--- src/rtl/fetch_unit_pkg.sv ---
// Shared constants for the fetch unit: FSM encodings, reset vector and next-PC select codes.
package fetch_unit_pkg;

    localparam logic [0:0] FETCH_IDLE = 1'b0;
    localparam logic [0:0] FETCH_REQ  = 1'b1;

    localparam logic [31:2] RESET_PC_DEFAULT = 30'h0000_0C00;

    typedef enum logic [1:0] {
        NPC_SEQ    = 2'b00,
        NPC_BRANCH = 2'b01,
        NPC_JUMP   = 2'b10,
        NPC_JREG   = 2'b11
    } npc_sel_e;

    // Unsigned wrap makes addresses below base land far above any window size.
    function automatic logic in_imem_window(input logic [29:0] addr,
                                            input logic [29:0] base,
                                            input logic [29:0] words);
        logic [29:0] offset;
        offset = addr - base;
        return (offset < words);
    endfunction

endpackage

--- src/rtl/fetch_unit_if.sv ---
// Instruction-memory request/acknowledge bus between the fetch unit and imem.
interface fetch_unit_if;

    logic        imem_req;
    logic [31:2] imem_addr;
    logic        imem_ack;
    logic [31:0] imem_rdata;

    modport master (
        output imem_req,
        output imem_addr,
        input  imem_ack,
        input  imem_rdata
    );

    modport slave (
        input  imem_req,
        input  imem_addr,
        output imem_ack,
        output imem_rdata
    );

endinterface

--- src/rtl/fetch_unit.sv ---
// PC register, IR register and two-state fetch FSM of the multicycle MIPS core.
// Optional macro FETCH_TIMEOUT_EN adds a bounded wait for imem_ack that faults on expiry.
module fetch_unit
    import fetch_unit_pkg::*;
#(
    parameter logic [31:2] RESET_PC   = RESET_PC_DEFAULT,
    parameter int unsigned IMEM_WORDS = 1024
`ifdef FETCH_TIMEOUT_EN
    ,
    parameter int unsigned TIMEOUT_CYCLES = 16
`endif
) (
    input  logic         clk,
    input  logic         rst,
    input  logic         pc_wr,
    input  logic [31:2]  npc,
    input  logic         fetch_start,
    fetch_unit_if.master imem,
    output logic [31:2]  pc,
    output logic [31:0]  ir,
    output logic         ir_valid,
    output logic         turn,
    output logic         fetch_busy,
    output logic         fetch_fault
);

    logic [0:0]  state_q,    state_d;
    logic [31:2] pc_q,       pc_d;
    logic [31:0] ir_q,       ir_d;
    logic        ir_valid_q, ir_valid_d;
    logic        turn_q,     turn_d;
    logic        req_q,      req_d;
    logic [31:2] addr_q,     addr_d;
    logic        fault_q,    fault_d;

    logic [31:2] pc_sel_s;
    logic        in_range_s;

`ifdef FETCH_TIMEOUT_EN
    localparam int unsigned CNT_W = (TIMEOUT_CYCLES > 1) ? $clog2(TIMEOUT_CYCLES) : 1;
    localparam logic [CNT_W-1:0] CNT_LAST = CNT_W'(TIMEOUT_CYCLES - 1);
    logic [CNT_W-1:0] cnt_q, cnt_d;
`endif

    // A same-cycle pc_wr in IDLE redirects the fetch address as well as pc.
    always_comb begin
        if ((state_q == FETCH_IDLE) && pc_wr) begin
            pc_sel_s = npc;
        end else begin
            pc_sel_s = pc_q;
        end
    end

    assign in_range_s = in_imem_window(pc_sel_s, RESET_PC, 30'(IMEM_WORDS));

    // Next-state logic for the FSM and every architectural register.
    always_comb begin
        state_d    = state_q;
        pc_d       = pc_q;
        ir_d       = ir_q;
        ir_valid_d = ir_valid_q;
        turn_d     = 1'b0;
        req_d      = req_q;
        addr_d     = addr_q;
        fault_d    = fault_q;
`ifdef FETCH_TIMEOUT_EN
        cnt_d      = cnt_q;
`endif
        case (state_q)
            FETCH_IDLE: begin
                pc_d = pc_sel_s;
                if (fetch_start && !fault_q) begin
                    if (in_range_s) begin
                        state_d    = FETCH_REQ;
                        req_d      = 1'b1;
                        addr_d     = pc_sel_s;
                        ir_valid_d = 1'b0;
`ifdef FETCH_TIMEOUT_EN
                        cnt_d      = '0;
`endif
                    end else begin
                        fault_d = 1'b1;
                    end
                end else begin
                    state_d = FETCH_IDLE;
                end
            end
            FETCH_REQ: begin
                // pc must not move under an outstanding fetch; flag the controller bug.
                if (pc_wr) begin
                    fault_d = 1'b1;
                end else begin
                    fault_d = fault_q;
                end
                if (imem.imem_ack) begin
                    ir_d       = imem.imem_rdata;
                    ir_valid_d = 1'b1;
                    turn_d     = 1'b1;
                    req_d      = 1'b0;
                    state_d    = FETCH_IDLE;
`ifdef FETCH_TIMEOUT_EN
                end else if (cnt_q == CNT_LAST) begin
                    fault_d = 1'b1;
                    req_d   = 1'b0;
                    state_d = FETCH_IDLE;
                end else begin
                    cnt_d = cnt_q + CNT_W'(1);
                end
`else
                end else begin
                    state_d = FETCH_REQ;
                end
`endif
            end
            default: begin
                state_d = FETCH_IDLE;
                req_d   = 1'b0;
            end
        endcase
    end

    // State and output registers with asynchronous reset.
    always_ff @(posedge clk or posedge rst) begin
        if (rst) begin
            state_q    <= FETCH_IDLE;
            pc_q       <= RESET_PC;
            ir_q       <= 32'h0000_0000;
            ir_valid_q <= 1'b0;
            turn_q     <= 1'b0;
            req_q      <= 1'b0;
            addr_q     <= 30'h0000_0000;
            fault_q    <= 1'b0;
        end else begin
            state_q    <= state_d;
            pc_q       <= pc_d;
            ir_q       <= ir_d;
            ir_valid_q <= ir_valid_d;
            turn_q     <= turn_d;
            req_q      <= req_d;
            addr_q     <= addr_d;
            fault_q    <= fault_d;
        end
    end

`ifdef FETCH_TIMEOUT_EN
    // Wait counter for the outstanding request.
    always_ff @(posedge clk or posedge rst) begin
        if (rst) begin
            cnt_q <= '0;
        end else begin
            cnt_q <= cnt_d;
        end
    end
`endif

    assign imem.imem_req  = req_q;
    assign imem.imem_addr = addr_q;
    assign pc             = pc_q;
    assign ir             = ir_q;
    assign ir_valid       = ir_valid_q;
    assign turn           = turn_q;
    assign fetch_busy     = (state_q != FETCH_IDLE);
    assign fetch_fault    = fault_q;

endmodule

--- src/flat_wrapper.sv ---
// flat-port wrapper written by rule: the top's interface ports become plain ports
module fetch_unit_flat import fetch_unit_pkg::*;
#(
    parameter logic [31:2] RESET_PC   = RESET_PC_DEFAULT,
    parameter int unsigned IMEM_WORDS = 1024

)
  (clk, rst, pc_wr, npc, fetch_start, pc, ir, ir_valid, turn, fetch_busy, fetch_fault, imem_imem_req, imem_imem_addr, imem_imem_ack, imem_imem_rdata);
  fetch_unit_if imem_i ();
  input  logic clk;
  input  logic rst;
  input  logic pc_wr;
  input  logic [31:2] npc;
  input  logic fetch_start;
  output logic [31:2] pc;
  output logic [31:0] ir;
  output logic ir_valid;
  output logic turn;
  output logic fetch_busy;
  output logic fetch_fault;
  output wire logic [$bits(imem_i.imem_req)-1:0] imem_imem_req;
  output wire logic [$bits(imem_i.imem_addr)-1:0] imem_imem_addr;
  input wire logic [$bits(imem_i.imem_ack)-1:0] imem_imem_ack;
  input wire logic [$bits(imem_i.imem_rdata)-1:0] imem_imem_rdata;
  assign imem_imem_req = imem_i.imem_req;
  assign imem_imem_addr = imem_i.imem_addr;
  assign imem_i.imem_ack = imem_imem_ack;
  assign imem_i.imem_rdata = imem_imem_rdata;
  fetch_unit #(.RESET_PC(RESET_PC), .IMEM_WORDS(IMEM_WORDS)) u_core (.clk(clk), .rst(rst), .pc_wr(pc_wr), .npc(npc), .fetch_start(fetch_start), .imem(imem_i), .pc(pc), .ir(ir), .ir_valid(ir_valid), .turn(turn), .fetch_busy(fetch_busy), .fetch_fault(fetch_fault));
endmodule
--- config.mk ---
export PLATFORM = asap7
export DESIGN_NAME = fetch_unit_flat
export DESIGN_NICKNAME = d
export VERILOG_FILES = /design/src/rtl/fetch_unit_pkg.sv /design/src/rtl/fetch_unit_if.sv /design/src/rtl/fetch_unit.sv /design/src/flat_wrapper.sv
export SDC_FILE = /design/constraint.sdc
export NUM_CORES = 1
export LEC_CHECK = 0
export BUFFER_PORTS_ARGS = -buffer_cell BUFx2_ASAP7_75t_R
export CAP_MARGIN = 20
export CORE_ASPECT_RATIO = 0.6
export CORE_MARGIN = 1.2
export CORE_UTILIZATION = 52
export CORNER = TC
export DETAILED_ROUTE_END_ITERATION = 6
export PLACE_DENSITY = 0.87
export SYNTH_ARGS = -nofsm -noshare
export SYNTH_HDL_FRONTEND = slang
export SYNTH_SLANG_ARGS = --single-unit
--- constraint.sdc ---
# times in ps, capacitances in fF
create_clock -name clk -period 480 [get_ports clk]
set_input_delay 96 -clock clk [delete_from_list [all_inputs] [get_ports clk]]
set_output_delay 96 -clock clk [all_outputs]
set_load 1 [all_outputs]
Word level (Yosys, flattened, before mapping)

Cells that the tools add are included.

Register bits after elaboration: 97
Bits of input ports: 67
Output and inout port bits: 97
Word-level logic and storage cells: 42

$add $sub $neg: 1
Magnitude comparators: 1
Eq/ne operators: 5
Muxes and demuxes: 19
Bitwise gates (word level): 1
Reductions and logical operators: 7

Operator list:

| cell                     | count |
|---|---|
| $lt A30 B11 Y1 const B   | 1 |
| $mux W30                 | 1 |
| $sub A30 B12 Y30 const B | 1 |
| $mux W1                  | 14 |
| $reduce_and A3 Y1        | 3 |
| $ne A2 B2 Y1 const B     | 4 |
| $pmux W1 S2              | 4 |
| $logic_and A1 B1 Y1      | 2 |
| $ne A2 B1 Y1 const B     | 1 |
| $reduce_and A2 Y1        | 1 |
| $logic_not A1 Y1         | 1 |
| $not A1 Y1               | 1 |

Logic depth before layout (Yosys ltp)

Gate-level depths: netlist of the first run.

Word-level depth: 8
Gate-level depth with buffers: 8
Depth with buffers taken out: 5

Worst setup path after synthesis of the first run

OpenSTA, ideal clock, no wires.

Path kind: input port to flip-flop
Start: input port pc_wr
End: register u_core.addr_q, in the netlist u_core.imem.imem_addr[14]
Arrival time: 292.0 ps
Setup slack: 166.4 ps
Cell stages on the path: 8
Cell sequence: BUFx6f -> NAND2x2 -> BUFx6f -> OA221x2 -> OA211x2 -> AND3x4 -> BUFx6f -> NOR2x1

Cells in the longest elaborated chain, start to end: 5

RTL lines:

| element                     | RTL line             | source |
|---|---|---|
| from (decl)                 | flat_wrapper.sv:12   | `input logic pc_wr;` |
| $logic_and A1 B1 Y1 (*)     | fetch_unit.sv:47     | `if ((state_q == FETCH_IDLE) && pc_wr) begin` |
| $mux W30 (*)                | fetch_unit.sv:47     |  |
| $sub A30 B12 Y30            | fetch_unit_pkg.sv:21 | `offset = addr - base;` |
| $lt A30 B11 Y1              | fetch_unit_pkg.sv:22 | `return (offset < words);` |
| $reduce_and A3 Y1 (no line) | n/a                  |  |
| to (signal assigned)        | fetch_unit.sv:140    | `addr_q <= addr_d;` |
| to (decl)                   | fetch_unit.sv:33     | `logic [31:2] addr_q, addr_d;` |

Every way passes the cells marked *; elsewhere a longest branch is shown, timed or not.
A chain may end at the register's enable or synchronous reset.

Final worst setup path of the first run

Start: register u_core.state_q, in the netlist u_core.fetch_busy
End: output port fetch_busy

RTL lines:

| element                | RTL line           | source |
|---|---|---|
| from (decl)            | fetch_unit.sv:27   | `logic [0:0] state_q, state_d;` |
| from (signal assigned) | fetch_unit.sv:134  | `state_q <= state_d;` |
| to (decl)              | flat_wrapper.sv:19 | `output logic fetch_busy;` |

No word-level cell between the ends.

==> results of run 1 <==
[critical path, delay by kind of cell (launching register included)]
family,cells,cell delay [ps]
DFF,1,74
buffers and inverters,4,177
[placed cells by master, fill, tap and decap left out, drive strengths merged, types with 2 or more instances in the layout]
cell type | synthesis | layout
INV | 102 | 104
DFFASRHQN | 97 | 97
OAI21 | 3 | 3
AND2 | 2 | 2
OR2 | 3 | 3
NOR2 | 19 | 19
NAND3 | 2 | 2
NAND2 | 5 | 5
AND3 | 30 | 30
OR3 | 2 | 2
OR4 | 15 | 15
OA21 | 45 | 45
AND4 | 4 | 4
AO21 | 63 | 63
TIEHI | 1 | 97
BUF | 28 | 183
[layer usage]
metal / up-vias / GRT usage, %
M5: 0 / 3.44
M3: 476 / 17.9
M6: 0 / 0
M2: 2558 / 23.8
M4: 101 / 4.72
M1: 1750 / -
M7: - / 0
[sequential cells by signal, indices dropped and copies added (netlist names)]
| register | count |
|---|---|
| u_core.imem.imem_req | 1 |
| u_core.pc | 30 |
| u_core.fetch_fault | 1 |
| u_core.ir_valid | 1 |
| u_core.fetch_busy | 1 |
| u_core.turn | 1 |
| u_core.imem.imem_addr | 30 |
| u_core.ir | 32 |
[stage by stage]
| stage | hold WS (ps) | power, mW |
|---|---|---|
| floorplan | 56.8 | 0.272 |
| global placement | 59.9 | 0.305 |
| detailed placement | 59.7 | 0.306 |
| CTS | 47.7 | 0.457 |
| global route | 44.6 | 0.470 |
| finish | 48.2 | 0.456 |
[layout make-up]
class,count,area [sq um],share of cell area [%]
Sequential cell,97,36.8,45.4
Multi-Input combinational cell,199,19.2,23.7
Timing Repair Buffer,169,12.5,15.4
Inverter,102,4.49,5.54
Tie cell,97,4.24,5.24
Clock buffer,14,1.91,2.36
Tap cell,62,1.81,2.23
Clock inverter,2,0.160,0.198
[worst paths after layout]
kind | slack [ps] | to | cells after the start | from
setup / recovery | 62 | fetch_busy | 4 | u_core.fetch_busy
hold / removal | 48 | u_core.ir[22] | 2 | imem_imem_rdata[22]
setup reg to reg | 119 | u_core.imem.imem_addr[9] | 6 | u_core.fetch_busy
hold reg to reg | 59 | u_core.imem.imem_addr[19] | 1 | u_core.imem.imem_addr[19]
max in group asynchronous | 319 | u_core.imem.imem_addr[13] | 3 | rst
min in group asynchronous | 55 | u_core.imem.imem_addr[12] | 2 | rst
[synth_stat cells (2+ instances only)]
master       number
AND2x2            2
AND3x1           29
AND4x1            4
AO21x1           62
BUFx12f           2
BUFx2            22
BUFx6f            3
DFFASRHQNx1      97
INVx1           102
NAND2x1           4
NAND3x1           2
NOR2x1           19
OA21x2           45
OAI21x1           3
OR2x2             3
OR3x1             2
OR4x1            15
[cell families (layout without fill, tap and decap cells)]
group           count (synthesis)  count (layout)  share of synthesized area (%)
simple gates                   83              83                           12.5
compound gates                116             116                           17.9
flops                          97              97                           58.3
other cells                     1              97                         0.0693
buf+inv                       130             287                           11.3
[power groups by stage]
stage	Combinational [mW]	Clock [mW]	Sequential, mW
final	0.0946	0.155	0.206
after global routing	0.100	0.163	0.207
after CTS	0.0948	0.156	0.206
after detailed placement	0.0944	0	0.212
after global placement	0.0932	0	0.212
after floorplan	0.0604	0	0.212
==> metrics.csv, run 1 <==
metric,value,unit
internal_power,325,uW
routed_wl,1.49,mm
hold_viol,0,
wl_per_cell,2.01,um
report.final.slew_viol_count,0,
syn_inst,427,
min_period,418,ps
dp_cells,726,
synth_warnings,1,
powerDensity,5620,mW/mm^2
postCtsSetupBuffers,0,
crit_path_end_kind,output pin,
p_leak,55.6,nW
grt_pass1_vias,4572,
die_h,10.9,um
drive_gt1_share,35.4,%
dr.pass1.iters,4,
m2Wirelength,533,um
grt_use_total,10.1,%
fill_cells,634,
grt_max_degree,57,
clock_sinks,97,
final_cells,742,
ys_seq_area_share,58.3,%
fin_skew,5.00,ps
vias,4885,
clk_latency,66,ps
max_freq,2.39,GHz
clockRootBuffer,BUFx4,
wl_m4,227,um
path_cells,BUFx3 -> INVx1 -> BUFx3 -> BUFx2,
status,"finished, final reports clean",
die-area,182,sq um
worstHoldPathType,input port to flip-flop,
rsz0062_at_grt,no,
netSwitchingPower,131,uW
vias_per_cell,6.58,
seq_power_share,45.3,%
core,118,sq um
synth_area,63.1,sq um
cpMostUsedCell,BUFx3,
htreeDepth,3,
yosys.area.top_type,DFFASRHQNx1,
synth_area_per_cell,0.148,sq um
arrival,322,ps
ioPinCount,164,
post-route-period-util,87.1,%
place_congestion,0.564,
numCtsBuffers,9,
finalSetupViolCount,0,
ys.flop_type,DFFASRHQNx1,
synth_top_area_share,58.3,%
io_buffer_count,163,
drc_errors,0,
critPathKind,flip-flop to output pin,
slowest_stage,DFFASRHQNx1,
synthArstFlopShare,100,%
finish.utilization,68.4,%
area_growth,28.4,%
drv_cap,0,
grt_pass1_wl,2.35,mm
routed.top_layer,M5,
place_area,79.0,sq um
ctsResizeCount,0,
drt-initial-drc-count,137,
die_w,16.6,um
cts_tree,done,
clockPowerShare,34.0,%
ys_ff_latch,97,
overflow,0,
nNetsFinal,742,
final_antenna_net_count,0,
cts.path.max_buffers,2,
clk_pin_slew,29,ps
n_antenna_cell,0,
p_comb_share,20.8,%
row_count,31,
worst_ir_drop_vdd,1.98,mV
worst_pin_slew,193,ps
switching_share,28.7,%
path_max_fanout,37,
slowest_delay,74,ps
start_kind,flip-flop,
wl_m3,643,um
synth_cell_type_count,28,
design_area,81.0,sq um
synth.area.top_cells,"DFFASRHQNx1, AO21x1, OA21x2",
final.setup.tns,0,ps
pre_cts_ws,89.6,ps
final.setup.worst_slack,61.7,ps
postCtsHoldBufs,0,
initial_core_util,53.3,%
worstPathRequired,384,ps
max_slew_margin,39.6,%
hpwl,1.14,mm
Power figures use the tool's default switching activity.
==> run 2: changes to the inputs <==
--- a/config.mk
+++ b/config.mk
@@ -12,7 +12,8 @@
 export CORE_UTILIZATION = 52
 export CORNER = TC
 export DETAILED_ROUTE_END_ITERATION = 6
-export PLACE_DENSITY = 0.87
+export HOLD_SLACK_MARGIN = 8.0
+export PLACE_DENSITY = 0.93
 export SYNTH_ARGS = -nofsm -noshare
 export SYNTH_HDL_FRONTEND = slang
 export SYNTH_SLANG_ARGS = --single-unit
==> metrics.csv, run 2 (same netlist as run 1, synthesis figures left out) <==
metric,value,unit,change
die_w,16.6,um,unchanged
dp_cells,727,,was 726
worst-r2r-setup-slack,121,ps,was 119 ps
max_freq,2.73,GHz,was 2.39 GHz
clk_latency,67,ps,was 66 ps
crit_path_end_kind,output pin,,unchanged
rsz0062_at_grt,no,,unchanged
whs_path_depth,2,,unchanged
vias,4805,,was 4885
final_common_cell,BUFx2,,unchanged
die_h,10.9,um,unchanged
worstPathRequired,384,ps,about the same
path_max_fanout,37,,unchanged
drive_gt1_share,35.5,%,was 35.4%
status,"finished, final reports clean",,unchanged
powerDensity,5350,mW/mm^2,was 5620 mW/mm^2
m2Wirelength,484,um,was 533 um
io_buffer_count,163,,unchanged
drt-initial-drc-count,143,,was 137
routed.top_layer,M5,,unchanged
drc_errors,0,,unchanged
arrival,271,ps,was 322 ps
core,118,sq um,unchanged
clockRootBuffer,BUFx4,,unchanged
die-area,182,sq um,unchanged
vias_per_cell,6.47,,was 6.58
final_cells,743,,was 742
grt_pass1_vias,4621,,was 4572
routed_wl,1.46,mm,was 1.49 mm
n_antenna_cell,0,,unchanged
min_period,367,ps,was 418 ps
worst_ir_drop_vdd,1.89,mV,was 1.98 mV
largest_register_ff_count,32,,unchanged
post-route-period-util,76.4,%,was 87.1%
wl_per_cell,1.97,um,was 2.01 um
grt_pass1_wl,2.31,mm,was 2.35 mm
wl_m4,252,um,was 227 um
final.setup.tns,0,ps,unchanged
nNetsFinal,743,,was 742
finalSetupViolCount,0,,unchanged
worst_pin_slew,152,ps,was 193 ps
clk_pin_slew,31,ps,was 29 ps
rr_worst_depth,6,,unchanged
ioPinCount,164,,unchanged
postCtsSetupBuffers,0,,unchanged
overflow,0,,unchanged
hold_viol,0,,unchanged
layout_common_cells,"BUFx2, INVx1, DFFASRHQNx1, TIEHIx1, AO21x1",,unchanged
numCtsBuffers,9,,unchanged
report.final.slew_viol_count,0,,unchanged
grt_use_total,9.81,%,was 10.1%
worstHoldPathType,input port to flip-flop,,unchanged
place_area,79.0,sq um,about the same
hpwl,1.14,mm,about the same
area_growth,28.8,%,was 28.4%
design_area,81.3,sq um,was 81.0 sq um
max_slew_margin,52.4,%,was 39.6%
drv_cap,0,,unchanged
htreeDepth,3,,unchanged
holdWs,46.9,ps,was 48.2 ps
critPathKind,flip-flop to output pin,,unchanged
start_kind,flip-flop,,unchanged
grt_max_degree,48,,was 57
postCtsHoldBufs,0,,unchanged
p_leak,54.9,nW,was 55.6 nW
initial_core_util,53.3,%,unchanged
clock_sinks,97,,unchanged
fin_skew,5.21,ps,was 5.00 ps
ctsResizeCount,0,,unchanged
cts_tree,done,,unchanged
place_congestion,0.587,,was 0.564
fill_cells,578,,was 634
final_antenna_net_count,0,,unchanged
wl_m3,649,um,was 643 um
cts.path.max_buffers,2,,unchanged
dr.pass1.iters,4,,unchanged
row_count,31,,unchanged
-- run 2: cell count changes in the layout (fill, tap and decap cells not counted), sizes merged --
cell / previous run / this run
BUF: 183 / 179
INV: 104 / 106
CKINVDC: 0 / 3
-- run 2: final cells by class --
cell class / instances / area [sq um] / share of cell area [%]
repair buffers: 170 / 12.5 / 15.4
inverters: 102 / 4.49 / 5.52
flip-flops and latches: 97 / 36.8 / 45.2
multi-input cells: 199 / 19.2 / 23.6
well taps: 62 / 1.81 / 2.22
clock buffers: 9 / 0.919 / 1.13
tie cells: 97 / 4.24 / 5.22
clock inverters: 7 / 1.39 / 1.70
-- run 2: worst max-delay path, cell delays in order, from the launching register on --
cell and delay [ps]:
DFFASRHQNx1 73, BUFx3 59, INVx1 39, BUFx2 32
-- run 2: through the flow --
stage | setup slack (ps) | total power, mW | utilization [%]
after floorplan | 12.3 | 0.272 | -
after global placement | 78.8 | 0.305 | 66.7
after detailed placement | 71.0 | 0.307 | 66.7
after CTS | 112 | 0.437 | 68.6
after global routing | 101 | 0.449 | 68.6
final | 113 | 0.435 | 68.6
-- run 2: layer usage --
| layer | track usage, % | vias to the layer above |
|---|---|---|
| M7 | 0 | - |
| M6 | 0 | 0 |
| M5 | 3.39 | 0 |
| M4 | 5.80 | 97 |
| M3 | 17.9 | 447 |
| M2 | 21.5 | 2509 |
| M1 | - | 1752 |
-- run 2: worst paths after layout --
path | start | to
worst min register to register | u_core.imem.imem_addr[24] | u_core.imem.imem_addr[24]
max in group asynchronous | rst | u_core.ir[20]
min in group asynchronous | rst | u_core.imem.imem_addr[4]
worst max-delay path | u_core.fetch_busy | fetch_busy
worst max register to register | u_core.fetch_busy | u_core.imem.imem_addr[4]
worst min-delay path | imem_imem_rdata[31] | u_core.ir[31]
-- run 2: report_power, final --
group          total (mW)  leakage (nW)  internal, mW  switching [mW]
sequential          0.206          16.9         0.200         0.00647
clock               0.134          2.00        0.0439          0.0900
combinational      0.0952          36.0        0.0476          0.0476
total               0.435          54.9         0.291           0.144
==> run 3: changes to the inputs <==
==> constraint.sdc (replaced) <==
# times in ps, capacitances in fF
create_clock -name clk -period 380 [get_ports clk]
set_input_delay 76 -clock clk [delete_from_list [all_inputs] [get_ports clk]]
set_output_delay 76 -clock clk [all_outputs]
set_load 1 [all_outputs]
==> metrics.csv, run 3 (same netlist as run 1, synthesis figures left out) <==
metric,value,unit,change
vias,4873,,was 4805
grt_max_degree,51,,was 48
die-area,182,sq um,unchanged
powerDensity,6900,mW/mm^2,was 5350 mW/mm^2
drc_errors,0,,unchanged
rr_worst_depth,6,,unchanged
crit_path_end_kind,output pin,,unchanged
p_total,560,uW,was 435 uW
holdPathEnd,u_core.ir[4],,was u_core.ir[31]
min-delay-start,imem_imem_rdata[4],,was imem_imem_rdata[31]
dr.pass1.iters,3,,was 4
drive_gt1_share,35.7,%,was 35.5%
slowest_delay,76,ps,was 73 ps
numCtsBuffers,9,,unchanged
clock_sinks,97,,unchanged
clockRootBuffer,BUFx4,,unchanged
ioPinCount,164,,unchanged
row_count,31,,unchanged
drv_cap,0,,unchanged
cts.path.max_buffers,2,,unchanged
routed_wl,1.45,mm,was 1.46 mm
hold_viol,0,,unchanged
htreeDepth,3,,unchanged
clockPowerShare,32.0,%,was 30.8%
fill_cells,579,,was 578
final_antenna_net_count,0,,unchanged
path_max_fanout,37,,unchanged
max_freq,3.02,GHz,
postCtsHoldBufs,0,,unchanged
core,118,sq um,unchanged
initial_core_util,53.3,%,unchanged
worstPathRequired,304,ps,was 384 ps
grt_use_total,9.82,%,was 9.81%
final.setup.tns,0,ps,unchanged
drt-initial-drc-count,131,,was 143
worst_pin_slew,178,ps,was 152 ps
p_comb_share,21.5,%,was 21.9%
min_period,332,ps,
start_kind,flip-flop,,unchanged
largest_register_ff_count,32,,unchanged
die_h,10.9,um,unchanged
worst_ir_drop_vdd,2.80,mV,was 1.89 mV
overflow,0,,unchanged
postCtsSetupBuffers,0,,unchanged
seqCellArea,36.8,sq um,unchanged
clk_latency,65,ps,was 67 ps
layout_common_cells,"BUFx2, INVx1, DFFASRHQNx1, TIEHIx1, AO21x1",,unchanged
arrival,256,ps,was 271 ps
die_w,16.6,um,unchanged
netSwitchingPower,167,uW,was 144 uW
whs_path_depth,2,,unchanged
rr_endpoint,u_core.imem.imem_addr[7],,was u_core.imem.imem_addr[4]
hpwl,1.12,mm,was 1.14 mm
finish.utilization,68.5,%,was 68.6%
internal_power,393,uW,was 291 uW
p_leak,55.8,nW,was 54.9 nW
ctsResizeCount,0,,unchanged
wl_per_cell,1.94,um,was 1.97 um
clk_pin_slew,28,ps,was 31 ps
critPathBufInv,3,,unchanged
path_cells,BUFx6f -> INVx1 -> BUFx2,,was BUFx3 -> INVx1 -> BUFx2
nNetsFinal,745,,was 743
status,"finished, final reports clean",,unchanged
final_common_cell,BUFx2,,unchanged
worstHoldPathType,input port to flip-flop,,unchanged
max_slew_margin,44.5,%,was 52.4%
n_antenna_cell,0,,unchanged
io_buffer_count,163,,unchanged
place_congestion,0.548,,was 0.587
rr_startpoint,u_core.fetch_busy,,unchanged
multiInputGateArea,19.2,sq um,unchanged
area_growth,28.6,%,was 28.8%
worst-r2r-setup-slack,49,ps,was 121 ps
grt_pass1_wl,2.33,mm,was 2.31 mm
crit_family,buffers and inverters,,unchanged
post-route-period-util,87.3,%,
cts_tree,done,,unchanged
vias_per_cell,6.54,,was 6.47
seq_power_share,46.5,%,was 47.3%
holdWs,28.7,ps,was 46.9 ps
report.final.slew_viol_count,0,,unchanged
finalSetupViolCount,0,,unchanged
grt_pass1_vias,4607,,was 4621
critPathKind,flip-flop to output pin,,unchanged
rsz0062_at_grt,no,,unchanged
switching_share,29.8,%,was 33.1%
slowest_stage,DFFASRHQNx1,,unchanged
fin_skew,4.54,ps,was 5.21 ps
## run 3: cell types whose count changed in the layout (fill, tap and decap cells not counted), moves of 2 or more
cell          before  now
CKINVDCx6p67       2    0
BUFx10             0    2
INVx3              1    3
BUFx6f             0    3
INVx4              3    0
## run 3: final cells by class
class / count / share of cell area, %
timing repair buffer: 172 / 15.8
tie: 97 / 5.23
clock buffer: 13 / 1.94
multi-input combinational: 199 / 23.6
tap: 62 / 2.23
clock inverter: 3 / 0.305
inverter: 102 / 5.53
sequential: 97 / 45.3
## run 3: metrics by stage
| step | std cells | instance area, sq um | worst slack (ps) |
|---|---|---|---|
| floorplan | 523 | 67.3 | 86.4 |
| global placement | 729 | 79.3 | 43.7 |
| detailed placement | 729 | 79.3 | 38.0 |
| CTS | 745 | 81.2 | 51.7 |
| global route | 745 | 81.2 | 40.1 |
| finish | 745 | 81.2 | 48.3 |
## run 3: how the worst max path moves through the flow
stage	startpoint	to	slack, ps	depth (start not counted)
5_1_grt	u_core.fetch_busy	fetch_busy	40	3
2_1_floorplan	pc_wr	u_core.imem.imem_addr[14]	86	8
4_1_cts	u_core.fetch_busy	fetch_busy	52	3
6_report	u_core.fetch_busy	fetch_busy	48	3
3_5_place_dp	pc_wr	u_core.imem.imem_addr[23]	38	7
3_3_place_gp	pc_wr	u_core.imem.imem_addr[7]	44	7
## run 3: power by group through the flow
stage          Combinational (mW)  Clock [mW]  Sequential (mW)
6_report                    0.121       0.179            0.261
3_5_place_dp                0.120           0            0.268
4_1_cts                     0.120       0.180            0.261
2_1_floorplan              0.0762           0            0.267
5_1_grt                     0.127       0.188            0.261
3_3_place_gp                0.119           0            0.267
## run 3: layer usage
metal	wire length, um	global-route usage [%]
M2	519	22.5
M3	639	17.7
M4	220	5.46
M5	70	3.07
M6	0	0
M7	0	0
